**src/rtl/im_loader.sv**
```systemverilog
// Boot loader: parses a framed image (A5, count, big-endian words, byte-sum
// checksum) from the UART byte stream and writes it into instruction memory.
module im_loader #(
  parameter int ADDR_W    = 14,
  parameter int MAX_WORDS = 1024,
  parameter int TIMEOUT   = 1_000_000
) (
  input  logic              clk,
  input  logic              rst_n,
  input  logic              rx_vld,
  input  logic [7:0]        rx_data,
  output logic              im_we,
  output logic [ADDR_W-1:0] im_addr,
  output logic [31:0]       im_wdata,
  output logic              cpu_rst_n,
  output logic              busy,
  output logic              done,
  output logic              err
);

  localparam int TW = $clog2(TIMEOUT + 1);

  typedef enum logic [2:0] {
    S_IDLE, S_CNT_HI, S_CNT_LO, S_DATA, S_CHK, S_DONE, S_ERR
  } state_t;

  state_t            state;
  logic [7:0]        cnt_hi;
  logic [15:0]       word_cnt;
  logic [ADDR_W-1:0] wr_addr;
  logic [7:0]        sum;
  logic [1:0]        byte_idx;
  logic [23:0]       word_sh;
  logic [TW-1:0]     timer;

  logic [15:0] cnt_new;
  logic        last_word;
  logic        in_frame;
  logic        timed_out;

  assign cnt_new   = {cnt_hi, rx_data};
  assign last_word = (32'(wr_addr) == (32'(word_cnt) - 32'd1));
  assign in_frame  = state inside {S_CNT_HI, S_CNT_LO, S_DATA, S_CHK};
  // The idle counter only runs inside a frame and restarts on every byte.
  assign timed_out = in_frame && !rx_vld && (timer == TW'(TIMEOUT - 1));

  always_ff @(posedge clk or negedge rst_n) begin
    if (!rst_n) begin
      state     <= S_IDLE;
      cnt_hi    <= '0;
      word_cnt  <= '0;
      wr_addr   <= '0;
      sum       <= '0;
      byte_idx  <= '0;
      word_sh   <= '0;
      timer     <= '0;
      im_we     <= 1'b0;
      im_addr   <= '0;
      im_wdata  <= '0;
      cpu_rst_n <= 1'b0;
      busy      <= 1'b0;
      done      <= 1'b0;
      err       <= 1'b0;
    end else begin
      im_we <= 1'b0;
      if (rx_vld || !in_frame) timer <= '0;
      else                     timer <= timer + TW'(1);

      case (state)
        S_IDLE, S_DONE, S_ERR: begin
          if (rx_vld && rx_data == 8'hA5) begin
            state     <= S_CNT_HI;
            done      <= 1'b0;
            err       <= 1'b0;
            sum       <= '0;
            wr_addr   <= '0;
            byte_idx  <= '0;
            cpu_rst_n <= 1'b0;
            busy      <= 1'b1;
          end
        end
        S_CNT_HI: begin
          if (rx_vld) begin
            cnt_hi <= rx_data;
            state  <= S_CNT_LO;
          end
        end
        S_CNT_LO: begin
          if (rx_vld) begin
            word_cnt <= cnt_new;
            if (cnt_new == 16'd0 || 32'(cnt_new) > MAX_WORDS) begin
              state <= S_ERR;
              err   <= 1'b1;
              busy  <= 1'b0;
            end else begin
              state <= S_DATA;
            end
          end
        end
        S_DATA: begin
          if (rx_vld) begin
            word_sh  <= {word_sh[15:0], rx_data};
            sum      <= sum + rx_data;
            byte_idx <= byte_idx + 2'd1;
            if (byte_idx == 2'd3) begin
              im_we    <= 1'b1;
              im_addr  <= wr_addr;
              im_wdata <= {word_sh, rx_data};
              wr_addr  <= wr_addr + ADDR_W'(1);
              if (last_word) state <= S_CHK;
            end
          end
        end
        S_CHK: begin
          if (rx_vld) begin
            busy <= 1'b0;
            if (rx_data == sum) begin
              state     <= S_DONE;
              done      <= 1'b1;
              cpu_rst_n <= 1'b1;
            end else begin
              state <= S_ERR;
              err   <= 1'b1;
            end
          end
        end
        default: state <= S_IDLE;
      endcase

      // A stalled frame is abandoned; the CPU stays held in reset.
      if (timed_out) begin
        state <= S_ERR;
        err   <= 1'b1;
        busy  <= 1'b0;
      end
    end
  end

endmodule

```
**config.mk**
```make
export PLATFORM = asap7
export DESIGN_NAME = im_loader
export DESIGN_NICKNAME = d
export VERILOG_FILES = /design/src/rtl/im_loader.sv
export SDC_FILE = /design/constraint.sdc
export NUM_CORES = 1
export LEC_CHECK = 0
export BUFFER_PORTS_ARGS = -buffer_cell BUFx2_ASAP7_75t_R
export CORE_ASPECT_RATIO = 1.2
export CORE_MARGIN = 1
export CORE_UTILIZATION = 36
export CORNER = BC
export CTS_CLUSTER_DIAMETER = 20
export DETAILED_ROUTE_END_ITERATION = 7
export PLACE_DENSITY = 0.61
export REMOVE_ABC_BUFFERS = 1
export SYNTH_ARGS = -nofsm -noshare
export SYNTH_HDL_FRONTEND = slang
export SYNTH_SLANG_ARGS = --single-unit
```
**constraint.sdc**
```tcl
# times in ps, capacitances in fF
create_clock -name clk -period 260 [get_ports clk]
set_input_delay 13 -clock clk [delete_from_list [all_inputs] [get_ports clk]]
set_output_delay 13 -clock clk [all_outputs]
set_load 0.5 [all_outputs]
```
==> results.yml <==
outcome:
  status: "finished with violations"
  violations: "setup timing"
power_and_ir_drop:
  switching_share_pct: 33.9
  power.density_mw_per_mm2: 31300
  p_seq_share_pct: 36.3
  power_mw: 4.29
  p_leak_nw: 73.2
  p_int_mw: 2.84
  combPwrFrac_pct: 44.1
  vdd_drop_max_mv: 10.1
  p_clk_share_pct: 19.5
  p_switching_mw: 1.46
grt:
  grt-ovfl-total: 0
  grtUsagem4_pct: 1.75
  grt.total_usage_pct: 6.98
  grt_first_pass_wirelength_mm: 3.44
  grt_busiest_layer: "M2"
  grt_max_degree: 50
  grt_pass1_vias: 6863
  grtUsagem2_pct: 16.0
  use_m3_pct: 14.4
clock_network:
  root_buffer: "BUFx4"
  numCtsBuffers: 17
  h-tree-depth: 4
  tritoncts: "built"
  clkTransAtPathRegs_ps: 14
  clk_latency_ps: 65
  clock_sinks: 145
  clockBufferDepth: 2
floorplan:
  num_rows: 70
  io_pins: 62
  die_h_um: 21.1
  die_x_um: 17.9
  core_um2: 300
  initial_core_util_pct: 36.6
  die_area_um2: 379
sta:
  holdWs_ps: 1.09
  fmax_mhz: 3610
  hold_viol: 0
  maxSlewHeadroom_pct: 58.7
  fin_tns_setup_ps: -39.8
  setup_viol: 7
  finalCriticalPeriod_ps: 277
  rsz0062_at_grt: "true"
  finClkSkew_ps: 7.07
  layout_setup_ws_ps: -17.2
  slew_viol_final: 0
  finalCritPeriodShare_pct: 107
  tightest_slew_ps: 132
placement:
  dpl.cell_count: 1123
  routabilityCongestion: 0.577
  port_buffers: 61
  dp_hpwl_mm: 1.49
synthesis:
  yosys_warnings: 1
  syn_area_per_cell_um2: 0.148
  yosys-top-cells-area: "DFFASRHQNx1, OA21x2, NAND2x1"
  synthArstFlopShare_pct: 100
  ys.flop_type: "DFFASRHQNx1"
  synth_area_um2: 110
  ys_types: 32
  yosysTopAreaCell: "DFFASRHQNx1"
  ys_ff_latch: 145
  seq_area_frac_synth_pct: 50.1
  synthDominantCellAreaShare_pct: 50.1
  synth.most_common_cell: "DFFASRHQNx1"
  yosys-top-cells-count: "DFFASRHQNx1, INVx1, NAND2x1"
  synthCells: 740
finish:
  final-instance-count-excl-fill: 1182
  drive_gt1_share_pct: 34.9
  multi_input_area_um2: 48.1
  nets: 1044
  fillCellCount: 1543
  antenna_cells: 0
  seqCellArea_um2: 55.0
  syn_to_final_growth_pct: 25.2
routing:
  dr.pass1.iters: 3
  dr.first_iter.drc_count: 147
  ant_nets: 0
  vias: 7378
  drt-wirelength-per-cell_um: 1.79
  remaining_drc_errors: 0
  avgViaCountPerCell: 6.24
  totalWireLength_mm: 2.12
setup_path:
  crit_path_max_fanout: 2
  cp-start-kind: "flip-flop"
  slowest_delay_ps: 43
  crit_slowest_cell: "DFFASRHQNx1"
  cpLargestDelayFamily: "adder cells"
  cp.depth: 12
  cp_cell_sequence: "INVx1 -> NAND2x1 -> FAx1 -> INVx1 -> FAx1 -> MAJx2 -> MAJx2 -> FAx1 -> FAx1 -> XOR2x2 -> AND3x1 -> AO21x1"
  worstPathRequired_ps: 308
  crit_top_cell: "FAx1"
  end_kind: "flip-flop"
  reg2reg_depth: 12
  cp.arrival_ps: 326
  worstSetupPathType: "flip-flop to flip-flop"
  worst-path-buf-inv: 2
worst_hold_path:
  hold_depth: 3
  hp-class: "primary input to flip-flop"
run:
  maxCapViolCount: 0
==> path summary, 6_finish.rpt <==
check                      slack, ps                  start                  endpoint
setup / recovery                 -17     sum[0]$_DFFE_PN0P_        sum[7]$_DFFE_PN0P_
hold / removal                     1                 rx_vld        sum[2]$_DFFE_PN0P_
setup reg to reg                 -17     sum[0]$_DFFE_PN0P_        sum[7]$_DFFE_PN0P_
hold reg to reg                   39  cnt_hi[3]$_DFFE_PN0P_  word_cnt[11]$_DFFE_PN0P_
max in group asynchronous        205                  rst_n   word_sh[15]$_DFFE_PN0P_
min in group asynchronous          3                  rst_n    word_sh[7]$_DFFE_PN0P_
==> layout by cell type, fill, tap and decap left out, drive strengths merged, types with 12 or more instances in the layout <==
master	instances
OR3	21
XOR2	25
BUF	188
OA21	60
XNOR2	16
AND2	44
AO21	50
NOR2	36
TIEHI	145
OAI21	14
NAND2	69
DFFASRHQN	145
INV	95
AND4	12
AOI21	23
AND3	50
==> stage by stage <==
stage / worst slack (ps) / util, % / area (µm²)
final: -17.2 / 45.8 / 137
after global placement: -13.7 / 43.1 / 129
after CTS: -16.1 / 45.5 / 136
after floorplan: -280 / - / 113
after detailed placement: -14.5 / 43.1 / 129
after global routing: -25.7 / 45.8 / 137
==> state kept, by name (all words and copies together), names as in the netlist <==
signal	cells
cnt_hi	8
timer	20
word_sh	24
im_we	1
err	1
busy	1
done	1
sum	8
im_addr	14
byte_idx	2
word_cnt	16
state	3
im_wdata	32
wr_addr	14
==> final cells by class <==
class	instances	area share, %
sequential	145	40.0
multi-input combinational	467	35.0
timing repair buffer	168	10.6
tie	145	4.62
tap	140	2.97
clock buffer	20	2.92
inverter	85	2.72
clock inverter	12	1.14
==> worst min-delay path: cells and delay by family <==
kind | cells | cell delay (ps)
buf+inv | 2 | 40
compound gates | 1 | 24
==> repair_timing <==
item / 4_1_cts / 5_1_grt
pin swaps: 16 / 11
setup buffers: 1 / 6
hold endpoints to repair: 69 / 0
cloned: 0 / 1
hold buffers: 20 / 0
resized for setup: 2 / 5
endpoints found under the setup margin: 10 / 48
==> logic make-up (layout without fill, tap and decap cells) <==
kind of cell | after synthesis | in the layout | share of synthesized area (%)
DFF | 145 | 145 | 50.1
other | 1 | 145 | 0.0399
xor gates and xnor gates | 41 | 41 | 5.99
adders and majority gates | 6 | 6 | 0.984
and+or+nand+nor | 262 | 262 | 21.6
buffers and inverters | 127 | 285 | 6.25
AOI/OAI and AO/OA | 158 | 158 | 15.1
==> power by group through the flow <==
stage                     Combinational (mW)  Sequential, mW  Clock [mW]
after global routing                    2.00            1.58       0.874
final                                   1.90            1.56       0.839
after global placement                  1.86            1.58           0
after floorplan                         1.31            1.62           0
after CTS                               1.89            1.56       0.849
after detailed placement                1.87            1.58           0
==> routing by layer <==
layer | up-vias | part of all wire [%] | wire, µm
M1 | 2848 | - | -
M2 | 4198 | 39 | 832
M3 | 286 | 52 | 1100
M4 | 46 | 6.6 | 139
M5 | 0 | 2.4 | 50
M6 | 0 | 0 | 0
M7 | - | 0 | 0
(Power assumes the default switching activity.)
